## src/rtl/dash_pkg.sv

```systemverilog
// Shared types and constants for the dash LED animator.
package dash_pkg;

  typedef enum logic [1:0] {
    ST_IDLE     = 2'd0,
    ST_SWEEP    = 2'd1,
    ST_COOLDOWN = 2'd2
  } dash_state_e;

  localparam int unsigned NUM_LEDS   = 16;
  localparam int unsigned NUM_FRAMES = 16;

  localparam logic [NUM_LEDS-1:0] BAR_LEFT_INIT  = 16'h000F;
  localparam logic [NUM_LEDS-1:0] BAR_RIGHT_INIT = 16'hF000;

endpackage

```

## src/rtl/dash_step_timer.sv

```systemverilog
// Free-running step timer: counts 0..last while enabled and pulses tick_c on the last count.
module dash_step_timer #(
  parameter int unsigned W = 8
) (
  input  logic         clk,
  input  logic         reset,
  input  logic         clear,
  input  logic         en,
  input  logic [W-1:0] last,
  output logic         tick_c
);

  logic [W-1:0] cnt_q, cnt_d;

  assign tick_c = en && (cnt_q == last);

  always_comb begin
    cnt_d = cnt_q;
    if (clear) begin
      cnt_d = '0;
    end else if (en) begin
      cnt_d = tick_c ? '0 : cnt_q + W'(1);
    end
  end

  always_ff @(posedge clk) begin
    if (reset) cnt_q <= '0;
    else       cnt_q <= cnt_d;
  end

endmodule

```

## src/rtl/dash_led_animator.sv

```systemverilog
// Dash LED animator: 16-frame directional sweep followed by a timed cooldown.
// Define DASH_COOLDOWN_BAR_EN to show a filling bar during cooldown (dark otherwise).
module dash_led_animator
  import dash_pkg::*;
#(
  parameter int unsigned STEP_CYCLES      = 2_500_000,
  parameter int unsigned COOL_STEP_CYCLES = 3_125_000
) (
  input  logic        clk,
  input  logic        reset,
  input  logic        dash_trigger,
  input  logic        player_facing_left,
  output logic [15:0] led,
  output logic        dash_ready
);

  localparam int unsigned MAX_CYCLES = (STEP_CYCLES > COOL_STEP_CYCLES) ? STEP_CYCLES
                                                                        : COOL_STEP_CYCLES;
  localparam int unsigned CNT_W      = $clog2(MAX_CYCLES) + 1;
  localparam logic [CNT_W-1:0] STEP_LAST = CNT_W'(STEP_CYCLES - 1);
  localparam logic [CNT_W-1:0] COOL_LAST = CNT_W'(COOL_STEP_CYCLES - 1);
  localparam logic [3:0]       LAST_IDX  = 4'(NUM_FRAMES - 1);

  dash_state_e state_q, state_d;
  logic        dir_left_q, dir_left_d;
  logic [3:0]  frame_q, frame_d;
  logic [3:0]  seg_q, seg_d;
  logic [15:0] led_q, led_d;
  logic        ready_q, ready_d;
  logic        trig_prev_q, trig_prev_d;

  logic             trig_edge_c;
  logic             tick_c;
  logic [CNT_W-1:0] timer_last_c;

  assign trig_edge_c = dash_trigger && !trig_prev_q;

  dash_step_timer #(.W(CNT_W)) u_timer (
    .clk    (clk),
    .reset  (reset),
    .clear  (state_q == ST_IDLE),
    .en     (state_q != ST_IDLE),
    .last   (timer_last_c),
    .tick_c (tick_c)
  );

  always_comb begin
    state_d      = state_q;
    dir_left_d   = dir_left_q;
    frame_d      = frame_q;
    seg_d        = seg_q;
    trig_prev_d  = dash_trigger;
    timer_last_c = STEP_LAST;
    led_d        = 16'h0000;
    ready_d      = 1'b0;

    case (state_q)
      ST_IDLE: begin
        if (trig_edge_c) begin
          state_d    = ST_SWEEP;
          dir_left_d = player_facing_left;
          frame_d    = 4'd0;
        end
      end
      ST_SWEEP: begin
        if (tick_c) begin
          if (frame_q == LAST_IDX) begin
            state_d = ST_COOLDOWN;
            frame_d = 4'd0;
            seg_d   = 4'd0;
          end else begin
            frame_d = frame_q + 4'd1;
          end
        end
      end
      ST_COOLDOWN: begin
        timer_last_c = COOL_LAST;
        if (tick_c) begin
          if (seg_q == LAST_IDX) begin
            state_d = ST_IDLE;
            seg_d   = 4'd0;
          end else begin
            seg_d = seg_q + 4'd1;
          end
        end
      end
      default: state_d = ST_IDLE;
    endcase

    // Outputs are derived from the next state so they change on the transition edge.
    case (state_d)
      ST_SWEEP: led_d = dir_left_d ? (BAR_LEFT_INIT << frame_d) : (BAR_RIGHT_INIT >> frame_d);
`ifdef DASH_COOLDOWN_BAR_EN
      ST_COOLDOWN: led_d = ~(16'hFFFE << seg_d);
`endif
      default: led_d = 16'h0000;
    endcase
    ready_d = (state_d == ST_IDLE);
  end

  always_ff @(posedge clk) begin
    if (reset) begin
      state_q     <= ST_IDLE;
      dir_left_q  <= 1'b0;
      frame_q     <= 4'd0;
      seg_q       <= 4'd0;
      led_q       <= 16'h0000;
      ready_q     <= 1'b1;
      trig_prev_q <= 1'b1;
    end else begin
      state_q     <= state_d;
      dir_left_q  <= dir_left_d;
      frame_q     <= frame_d;
      seg_q       <= seg_d;
      led_q       <= led_d;
      ready_q     <= ready_d;
      trig_prev_q <= trig_prev_d;
    end
  end

  assign led        = led_q;
  assign dash_ready = ready_q;

endmodule

```

## config.mk

```make
export PLATFORM = asap7
export DESIGN_NAME = dash_led_animator
export DESIGN_NICKNAME = d
export VERILOG_FILES = /design/src/rtl/dash_pkg.sv /design/src/rtl/dash_step_timer.sv /design/src/rtl/dash_led_animator.sv
export SDC_FILE = /design/constraint.sdc
export NUM_CORES = 1
export LEC_CHECK = 0
export ABC_AREA = 0
export BUFFER_PORTS_ARGS = -buffer_cell BUFx2_ASAP7_75t_R
export CORE_MARGIN = 1
export CORE_UTILIZATION = 39
export CORNER = WC
export CTS_CLUSTER_SIZE = 40
export DETAILED_ROUTE_END_ITERATION = 7
export SETUP_SLACK_MARGIN = 30.0
export SLEW_MARGIN = 30
export SYNTH_ARGS = -nofsm -noshare
export SYNTH_HDL_FRONTEND = slang
export SYNTH_SLANG_ARGS = --single-unit
```

## constraint.sdc

```tcl
# times in ps, capacitances in fF
create_clock -name clk -period 580 [get_ports clk]
set_input_delay 29 -clock clk [delete_from_list [all_inputs] [get_ports clk]]
set_output_delay 29 -clock clk [all_outputs]
set_load 1 [all_outputs]
```

Word level (Yosys, flattened, before mapping)

Index checks and enable logic that the tools add are counted.

Add/subtract/negate cells: 3
Equal/unequal tests: 9
Shifts and indexed selects: 2
Multiplexer cells: 20
Bitwise logic cells: 1
Reductions and logical operators: 10

Operators with widths:

| kind                  | count |
|---|---|
| $mux 4                | 7 |
| $add 23x1->23 const B | 1 |
| $eq 23x22->1          | 1 |
| $mux 23               | 1 |
| $mux 20               | 1 |
| $mux 16               | 1 |
| $pmux 4 s2            | 2 |
| $shl 4x4->16 const A  | 1 |
| $shr 16x4->16 const A | 1 |
| $mux 2                | 5 |
| $add 4x1->4 const B   | 2 |
| $eq 4x4->1 const B    | 2 |
| $pmux 2 s3            | 1 |
| $eq 2x1->1 const B    | 2 |
| $logic_not 2->1       | 2 |
| $ne 2x1->1 const B    | 2 |
| $reduce_and 4->1      | 1 |
| $reduce_bool 2->1     | 2 |
| $reduce_or 2->1       | 2 |
| $eq 2x2->1 const B    | 1 |
| $logic_and 1x1->1     | 2 |
| $mux 1                | 2 |
| $ne 2x2->1 const B    | 1 |
| $logic_not 1->1       | 1 |
| $not 1->1             | 1 |

Bits in registers: 52
Input port bits: 4
Word-level logic and storage cells: 53

Logic depth before layout (Yosys ltp)

Gate-level depths: netlist of the first run.

Depth after elaboration: 9
Gate-level depth with buffers: 11
Gate-level depth less buffers: 8

By module

From an unflattened synthesis of the first run, not the netlist that was laid out.

Cells, all modules: 337
Area total of the unflattened synthesis: 44.586 µm²

Modules (own cells, without submodules):

| module            | instances | cells each | area an instance (µm²) |
|---|---|---|---|
| dash_led_animator | 1         | 193        | 24.203 |
| dash_step_timer   | 1         | 144        | 20.383 |

Worst setup path after synthesis of the first run

OpenSTA, ideal clock, no wires.

Path type: register -> register
From: register u_timer.cnt_q[0]
To: register u_timer.cnt_q[16]
Library setup time: 28.1 ps
Arrival time: 587.8 ps
Required time: 551.9 ps
Setup slack: -35.9 ps
Cell stages (with the launch flop): 10
Period minus slack after synthesis: 615.9 ps
Path through: DFFHQNx1 -> OR3x1 -> BUFx3 -> OR3x1 -> OR4x1 -> OR3x1 -> OR5x1 -> OR2x2 -> XOR2x2 -> AND2x2

Word-level cells in the longest chain between the ends: 3
Elaborated cells between the ends (all ways): 4
Those cells by class: add/sub: 1; eq/ne: 1; mux: 1; reduce/logical: 1

RTL lines:

| item                                                                  | line                  | RTL |
|---|---|---|
| from (decl)                                                           | dash_step_timer.sv:13 | `logic [W-1:0] cnt_q, cnt_d;` |
| from (signal assigned)                                                | dash_step_timer.sv:28 | `else cnt_q <= cnt_d;` |
| parallel branches: the longest is 2 deep, another holds $add 23x1->23 | n/a                   |  |
| $mux 23 (*)                                                           | dash_step_timer.sv:22 | `cnt_d = tick_c ? '0 : cnt_q + W'(1);` |

Every way passes the cells marked *.
A chain may end at the register's enable or synchronous reset.

Worst setup path after layout of the first run

From: register u_timer.cnt_q[2]
To: register u_timer.cnt_q[16]

The elaborated chain is that of the path after synthesis.

==> metrics.cfg, run 1 <==
[drt]
ant_nets=0
drt-m2-wl_um=301
wl_per_cell_um=1.56
vias_per_cell=6.15
vias=2762
wirelength_um=701
drtIter0Drc=62
routed-wl-m4_um=40
drc=0
wl_m3_um=346
dr.pass1.iters=4

[clocking]
htreeDepth=2
cts-root-buf=BUFx2
clk_latency_ps=88
cts_buffer_depth=2
path_clk_slew_ps=74
cts_tree=done
numCtsBuffers=5
cts.sinks=52

[logic_synthesis]
synth_top_flop_cell=DFFHQNx1
synth_commonest_cells=DFFHQNx1 (52), INVx1 (35), AND2x2 (34)
ys_seq_elements=52
yosys.cell_types.count=28
synth_fp_nets=317
syn-cell-area_um2=39.4
ys_top_cells_by_area=DFFHQNx1 (38%), AND2x2 (7.5%), AND3x1 (5.3%)
synth_top_cell_by_area=DFFHQNx1
synth_top_area_share_pct=38.5
synth.avg_cell_area_um2=0.126
yosys_warnings=1
ys_async_sr_fraction_pct=0
synth_seq_area_share_pct=38.5
synth.most_common_cell=DFFHQNx1
synthCells=313

[grt]
grtUsageTotal_pct=5.95
overflow=0
grt_max_degree=17
grt_pass1_wl_mm=1.16
grt_pass1_vias=2575

[pwr]
cellPowerDensity_nw_per_um2=2800
p_leak_nw=663
ir_drop_uv=1020

[sta]
setup_viol=0
min_period_ps=548
finalHoldViolCount=0
maxSlewHeadroom_pct=52.6
tightest_slew_ps=152
max_freq_mhz=1830
fin_tns_setup_ps=0
rsz0062_at_grt=true
clock_skew_ps=9.80
setup_ws_ps=32.1
post-route-period-util_pct=94.5
maxSlewViolCount=0

[die]
top_level_ports=21
die_area_um2=145
start_util_pct=40.6
die_x_um=12.1
fp-row-count=36
chipHeight_um=12.1
core_area_um2=97.1

[finish]
fin_nets=380
area_delta_synth_final_pct=18.6
drive_gt1_share_pct=41.4
antenna_cells=0

[setup_path]
cp.required_ps=646
cp-end-kind=flop
path_class=flop to flop
critPathMaxFanout=4
cp-start-kind=flop
crit_arrival_ps=614

[place]
io_buffers=20
dp_slack_ps=16.3
hpwl_um=515
place.gp.congestion=0.540

[status]
outcome=completed

[run]
cap_violations=0

[hold_path]
min_path_type=input pin to flop

-- layout by cell type, fill, tap and decap left out, types with 2 or more instances in the layout --
master    netlist  routed
OAI21x1         9       9
XNOR2x2         7       7
OR2x2           9       9
AOI211x1        3       3
INVx3           0       2
OA22x2          2       3
OR4x1          12      12
AO22x1          4       4
AO21x1          9       8
DFFHQNx1       52      52
OR5x1           5       5
AND4x1          9       9
AO32x1          3       3
OR3x1          24      24
BUFx4f          0       2
AOI21x1         5       5
AND3x1         24      22
INVx1          35      34
AND2x2         34      33
NOR2x1         18      17
BUFx3           4      11
BUFx2          10      63
XOR2x2          7       7
OA21x2         11      11
NAND2x1        12      12
AND3x2          1       2
-- final cells by class --
class	count	area, um^2
clock buffer	7	0.598
tap	72	2.10
fill	510	50.4
timing repair buffer	69	5.19
multi-input combinational	213	22.0
clock inverter	1	0.0729
sequential	52	15.2
inverter	35	1.56
-- sequential cells by signal, indices dropped and copies added (netlist names) --
signal	cells
led	16
state_q	2
dash_ready	1
frame_q	4
u_timer.cnt_q	23
trig_prev_q	1
seg_q	4
dir_left_q	1
-- where the power goes --
part	switching (W)	internal, W
Combinational	0.00000420	0.00000343
Clock	0.0000258	0.0000125
Sequential	0.000000331	0.0000841
Total	0.0000303	0.000100
-- worst paths after layout --
| check | from | end | slack, ps | cells past startpoint |
|---|---|---|---|---|
| worst max-delay path | u_timer.cnt_q[2] | u_timer.cnt_q[16] | 32 | 8 |
| worst max register to register | u_timer.cnt_q[2] | u_timer.cnt_q[16] | 32 | 8 |
| worst min-delay path | reset | frame_q[0] | 21 | 4 |
| worst min register to register | u_timer.cnt_q[6] | u_timer.cnt_q[6] | 101 | 2 |
-- layer usage --
metal,GRT usage (%),part of all wire (%),vias up
M7,0,0,-
M6,0,0,0
M5,1.40,1.9,0
M4,1.60,5.7,14
M3,12.2,49,99
M2,13.6,43,1456
M1,-,-,1193
-- timing repair --
| item | CTS | global route |
|---|---|---|
| pin swaps | 4 | 12 |
| setup buffers | 6 | 7 |
| resized for setup | 2 | 6 |
| hold buffers | 5 | 0 |
| endpoints found under the setup margin | 15 | 19 |
| hold endpoints to repair | 7 | 0 |
| cloned | 1 | 0 |
-- kinds of logic after synthesis --
logic type | synth area share (%)
and+or+nand+nor | 34.8
buffers and inverters | 6.62
DFF | 38.5
AOI/OAI and AO/OA | 14.4
xor gates and xnor gates | 5.70
-- per-stage QoR --
step	std cells	hold WS, ps	utilization, %	instance area [um^2]	total power (W)
2_1_floorplan	313	46.0	-	39.9	0.0000946
3_3_place_gp	422	75.1	45.6	44.3	0.0000956
3_5_place_dp	422	75.1	45.6	44.3	0.0000956
4_1_cts	442	17.5	47.4	46.0	0.000132
5_1_grt	449	14.8	48.1	46.7	0.000135
6_report	449	20.5	48.1	46.7	0.000131
-- worst max-delay path: stages, from the launching register on --
cell and delay, ps:
DFFHQNx1 94, OR3x1 62, OR3x1 58, OR4x1 65
OR3x1 53, OR5x1 68, OR2x2 48, XOR2x2 50
AND2x2 28
Note: power is estimated with default switching activity, not from simulation.
==> run 2: changes to the inputs <==
Settings changed: CORE_UTILIZATION 39 to 48, PLACE_DENSITY from default to 0.7.
==> run 2 against run 1 <==
Against the previous run:
- total power grew 0.27%
- clock skew increased by 0.68 ps
- largest power group unchanged
- utilization is 10 points higher
==> metrics.cfg, run 2 (synthesized netlist as in run 1, its figures left out) <==
[clocking]
clk_latency_ps=86  ; about the same
numCtsBuffers=5  ; unchanged
cts_buffer_depth=2  ; unchanged
cts-root-buf=BUFx2
htreeDepth=2  ; unchanged
cts_tree=done
cts.sinks=52  ; unchanged
path_clk_slew_ps=70  ; -5 ps

[finish]
mostFrequentLayoutCell=BUFx2
area_delta_synth_final_pct=18.7  ; about the same
multiInputGateArea_um2=22.1  ; +0.13%
fin_area_um2=46.8  ; about the same
final_cell_count_no_fill=444  ; -1.1%
regArea_um2=15.2  ; unchanged
layout_common_cells=BUFx2 (69), DFFHQNx1 (52), INVx1 (34)
top_register=u_timer.cnt_q
largest_register_ffs=23  ; unchanged
nFillCells=441  ; -14%
antenna_cells=0  ; unchanged
drive_gt1_share_pct=42.1  ; +0.68 points
fin_nets=382  ; +0.53%
final_util_pct=58.2  ; +10 points

[setup_path]
critPathSlowestCell=DFFHQNx1
cp.required_ps=644  ; -2 ps
crit_top_cell=OR3x1
path_class=flop to flop
max_stage_delay_ps=95  ; about the same
cp-end-kind=flop
cp-start-kind=flop
cp_cell_sequence=OR3x1 > OR3x1 > OR4x1 > OR3x1 > OR5x1 > OR2x2 > XOR2x2 > AND2x2
critPathMaxFanout=4  ; unchanged
crit_arrival_ps=606  ; -8 ps

[sta]
tightest_slew_ps=160  ; +7.79 ps
setup_viol=0  ; unchanged
post-route-period-util_pct=93.4  ; -1.1 points
maxSlewViolCount=0  ; unchanged
maxSlewHeadroom_pct=50.1  ; -2.4 points
finalHoldViolCount=0  ; unchanged
clock_skew_ps=10.5  ; +0.680 ps
hold_ws_ps=12.5  ; -8.07 ps
min_period_ps=542  ; -6.17 ps
max_freq_mhz=1850  ; +1.1%
rsz0062_at_grt=true

[die]
start_util_pct=49.0  ; +8.5 points
die_x_um=11.1  ; -8.2%
die_area_um2=122  ; -16%
fp-row-count=33  ; -8.3%
chipHeight_um=11.1  ; -8.2%
core_area_um2=80.4  ; -17%
top_level_ports=21  ; unchanged

[pwr]
swShare_pct=22.1  ; -1.1 points
cellPowerDensity_nw_per_um2=2810  ; +0.18%
p_int_w=0.000102  ; +1.7%
p_comb_share_pct=6.5  ; +0.3 points
switching_power_w=0.0000290  ; -4.4%
ir_drop_uv=945  ; -7.7%
finalPower_w=0.000131  ; +0.27%
p_clk_share_pct=29.2  ; about the same
p_seq_share_pct=64.3  ; -0.3 points
p_leak_nw=672  ; +1.3%

[drt]
wl_m3_um=349  ; +0.87%
drc=0  ; unchanged
ant_nets=0  ; unchanged
wirelength_um=677  ; -3.4%
wl_per_cell_um=1.52  ; -2.3%
dr.pass1.iters=4  ; unchanged
routed-wl-m4_um=47  ; +18%
top_layer_used=M5
drt-m2-wl_um=269  ; -11%
vias_per_cell=6.43  ; +4.5%
drtIter0Drc=41  ; -34%
vias=2853  ; +3.3%

[grt]
grt_max_degree=19  ; +2
grtUsageTotal_pct=6.85  ; +0.89 points
grt_pass1_vias=2578  ; +0.12%
overflow=0  ; unchanged
grt_pass1_wl_mm=1.11  ; -4.1%

[run]
cap_violations=0  ; unchanged

[place]
io_buffers=20  ; unchanged
place.gp.congestion=0.536  ; -0.74%
dp.cells=414  ; -1.9%
postPlaceCellArea_um2=44.0  ; -0.72%
hpwl_um=501  ; -2.8%

[hold_path]
min_path_type=input pin to flop

[status]
outcome=completed

[run 2: cell types whose count changed in the layout (fill, tap and decap cells not counted), sizes merged]
| cell | change |
|---|---|
| BUF | +2 |
| INV | -1 |
[run 2: worst paths after layout]
kind | startpoint | to | slack, ps | cells after the start
setup / recovery | u_timer.cnt_q[2] | u_timer.cnt_q[16] | 38 | 8
hold / removal | reset | frame_q[2] | 12 | 4
hold reg to reg | u_timer.cnt_q[6] | u_timer.cnt_q[6] | 103 | 2
setup reg to reg | u_timer.cnt_q[2] | u_timer.cnt_q[16] | 38 | 8
[run 2: routing by layer]
metal / GRT usage [%] / up-vias
M4: 1.91 / 15
M1: - / 1196
M3: 15.2 / 125
M7: 0 / -
M2: 14.5 / 1517
M5: 1.37 / 0
M6: 0 / 0
[run 2: area by class of cell]
class / count / area share [%]
clock buffers: 7 / 1.37
inverters: 35 / 3.34
multi-input cells: 213 / 47.2
flip-flops and latches: 52 / 32.4
well taps: 66 / 4.12
repair buffers: 71 / 11.6
[run 2: stage by stage]
step / worst slack [ps] / TNS (ps)
6_report: 38.3 / 0
3_3_place_gp: 20.9 / 0
5_1_grt: 23.1 / 0
3_5_place_dp: 12.1 / 0
2_1_floorplan: -26.8 / -83.0
4_1_cts: 26.0 / 0
[run 2: repair_timing]
item,4_1_cts,5_1_grt
setup buffers,4,13
hold endpoints to repair,7,0
resized for setup,3,8
endpoints found under the setup margin,16,17
hold buffers,5,0
cloned,1,0
pin swaps,4,15
[run 2: critical path, delay by kind of cell (launching register included)]
family | cells | cell delay [ps]
xor gates and xnor gates | 1 | 51
DFF | 1 | 95
and+or+nand+nor | 7 | 373
[run 2: power groups by stage]
stage	logic, W	registers, W	clock network [W]
2_1_floorplan	0.00000656	0.0000881	0
3_3_place_gp	0.00000747	0.0000880	0
3_5_place_dp	0.00000750	0.0000880	0
4_1_cts	0.00000800	0.0000844	0.0000388
5_1_grt	0.00000895	0.0000846	0.0000413
6_report	0.00000853	0.0000844	0.0000384
==> run 3: changes to the inputs <==
Settings changed: CELL_PAD_IN_SITES_DETAIL_PLACEMENT from default to 1, CELL_PAD_IN_SITES_GLOBAL_PLACEMENT from default to 2, CORE_UTILIZATION 48 to 36, PLACE_DENSITY 0.7 to default, PLACE_DENSITY_LB_ADDON from default to 0.1, RECOVER_POWER from default to 25.
==> run 3 against run 2 <==
Against the previous run:
- hold slack better by 5.5 ps
- final cell count is 3.4% higher
- sequential share of layout area is 0.34 points lower
- cell area is 1.1% higher
- critical endpoint is now led[10]
==> metrics.cfg, run 3 (synthesized netlist as in run 1, its figures left out) <==
[pwr]
ir_drop_uv=1160  ; +22%
p_leak_nw=673  ; +0.13%
cellPowerDensity_nw_per_um2=2760  ; -1.7%
finalPower_w=0.000130  ; -0.66%

[hold_path]
min_path_type=input pin to flop
hold_depth=4  ; unchanged

[drt]
routed-wl-m4_um=37  ; -21%
drt-m2-wl_um=323  ; +20%
ant_nets=0  ; unchanged
wl_per_cell_um=1.69  ; +11%
dr.pass1.iters=4  ; unchanged
drtIter0Drc=38  ; -7.3%
drc=0  ; unchanged
vias_per_cell=6.20  ; -3.6%
vias=2844  ; -0.32%
wirelength_um=774  ; +14%
wl_m3_um=398  ; +14%

[die]
fp-row-count=38  ; +15%
start_util_pct=36.8  ; -12 points
die_x_um=12.5  ; +13%
die_area_um2=155  ; +27%
top_level_ports=21  ; unchanged
chipHeight_um=12.5  ; +13%
core_area_um2=107  ; +33%

[setup_path]
max_stage_delay_ps=96  ; about the same
cp_cell_sequence=OR3x1 > OR5x1 > AOI211x1 > BUFx3 > AO21x1 > OAI21x1 > XNOR2x2 > AND4x1 > OR3x1
cp.required_ps=645  ; about the same
cp-end-kind=flop
path_class=flop to flop
cp.depth=9  ; +1
critPathMaxFanout=4  ; unchanged
critPathSlowestCell=DFFHQNx1
cpLargestDelayFamily=simple AND/OR/NAND/NOR gates
crit_arrival_ps=615  ; +9 ps
reg2regPathDepth=9  ; +1
path_buf_inv=1  ; +1
crit_top_cell=OR3x1
cp-start-kind=flop

[grt]
grtUsageTotal_pct=6.46  ; -0.39 points
overflow=0  ; unchanged
grt_pass1_wl_mm=1.27  ; +14%
grt_pass1_vias=2725  ; +5.7%
grt_max_degree=15  ; -4

[status]
outcome=completed

[sta]
clock_skew_ps=10.9  ; +0.458 ps
rsz0062_at_grt=true
maxSlewViolCount=0  ; unchanged
finalHoldViolCount=0  ; unchanged
maxSlewHeadroom_pct=46.0  ; -4.1 points
min_period_ps=550  ; +8.24 ps
hold_ws_ps=18.0  ; +5.54 ps
fin_tns_setup_ps=0  ; unchanged
max_freq_mhz=1820  ; -1.5%
setup_viol=0  ; unchanged
tightest_slew_ps=173  ; +13.1 ps
post-route-period-util_pct=94.8  ; +1.4 points

[clocking]
cts.sinks=52  ; unchanged
cts-root-buf=BUFx2
htreeDepth=2  ; unchanged
clk_latency_ps=89  ; +3 ps
path_clk_slew_ps=73  ; +3 ps
numCtsBuffers=5  ; unchanged
cts_buffer_depth=2  ; unchanged
cts_tree=done

[finish]
largest_register_ffs=23  ; unchanged
antenna_cells=0  ; unchanged
mostFrequentLayoutCell=BUFx2
area_delta_synth_final_pct=19.9
fin_area_um2=47.3  ; +1.1%
top_register=u_timer.cnt_q
layout_common_cells=BUFx2 (72), DFFHQNx1 (52), INVx1 (34)
fin_nets=387  ; +1.3%
final_util_pct=44.2  ; -14 points
drive_gt1_share_pct=42.6  ; +0.50 points

[place]
postPlaceCellArea_um2=44.6  ; +1.5%
io_buffers=20  ; unchanged
hpwl_um=573  ; +14%
place.gp.congestion=0.537  ; about the same

[run]
cap_violations=0  ; unchanged

==> run 3: final cells by class <==
| cell class | count | area [um^2] |
|---|---|---|
| inverters | 35 | 1.56 |
| well taps | 76 | 2.22 |
| clock buffers | 7 | 0.598 |
| fillers | 729 | 59.7 |
| repair buffers | 76 | 5.73 |
| flip-flops and latches | 52 | 15.2 |
| multi-input cells | 213 | 22.0 |
==> run 3: worst paths after layout <==
path | start | to | slack [ps]
worst min register to register | u_timer.cnt_q[6] | u_timer.cnt_q[6] | 101
worst max register to register | u_timer.cnt_q[2] | led[10] | 30
worst min-delay path | reset | seg_q[3] | 18
worst max-delay path | u_timer.cnt_q[2] | led[10] | 30
==> run 3: what timing repair did <==
action,CTS,global route
endpoints found under the hold margin,7,0
setup endpoints to repair,18,20
resized for setup,5,3
hold buffers,5,0
gates cloned,1,0
pin swaps,14,15
setup buffers,10,7
==> run 3: metrics by stage <==
step,instances,setup slack [ps]
6_report,459,30.1
5_1_grt,459,7.44
4_1_cts,452,25.3
3_5_place_dp,429,14.5
3_3_place_gp,429,17.5
2_1_floorplan,313,-26.8
==> run 3: routing by layer <==
metal  share of wire (%)  vias up  global-route usage (%)
M1                     -     1206                       -
M2                    42     1554                    13.8
M3                    51       68                    14.1
M4                   4.8       16                    1.78
M5                   1.9        0                    1.62
M6                     0        0                       0
M7                     0        -                       0
==> run 3: power breakdown <==
group,internal (W),switching [W]
Sequential,0.0000841,0.000000280
Clock,0.0000118,0.0000257
Combinational,0.00000354,0.00000435
Total,0.0000995,0.0000303
==> run 3: worst register-to-register path: stages, from the launching register on <==
cell and delay [ps]:
DFFHQNx1 96, OR3x1 63, OR5x1 89, AOI211x1 42, BUFx3 44, AO21x1 37
OAI21x1 24, XNOR2x2 53, AND4x1 50, OR3x1 28
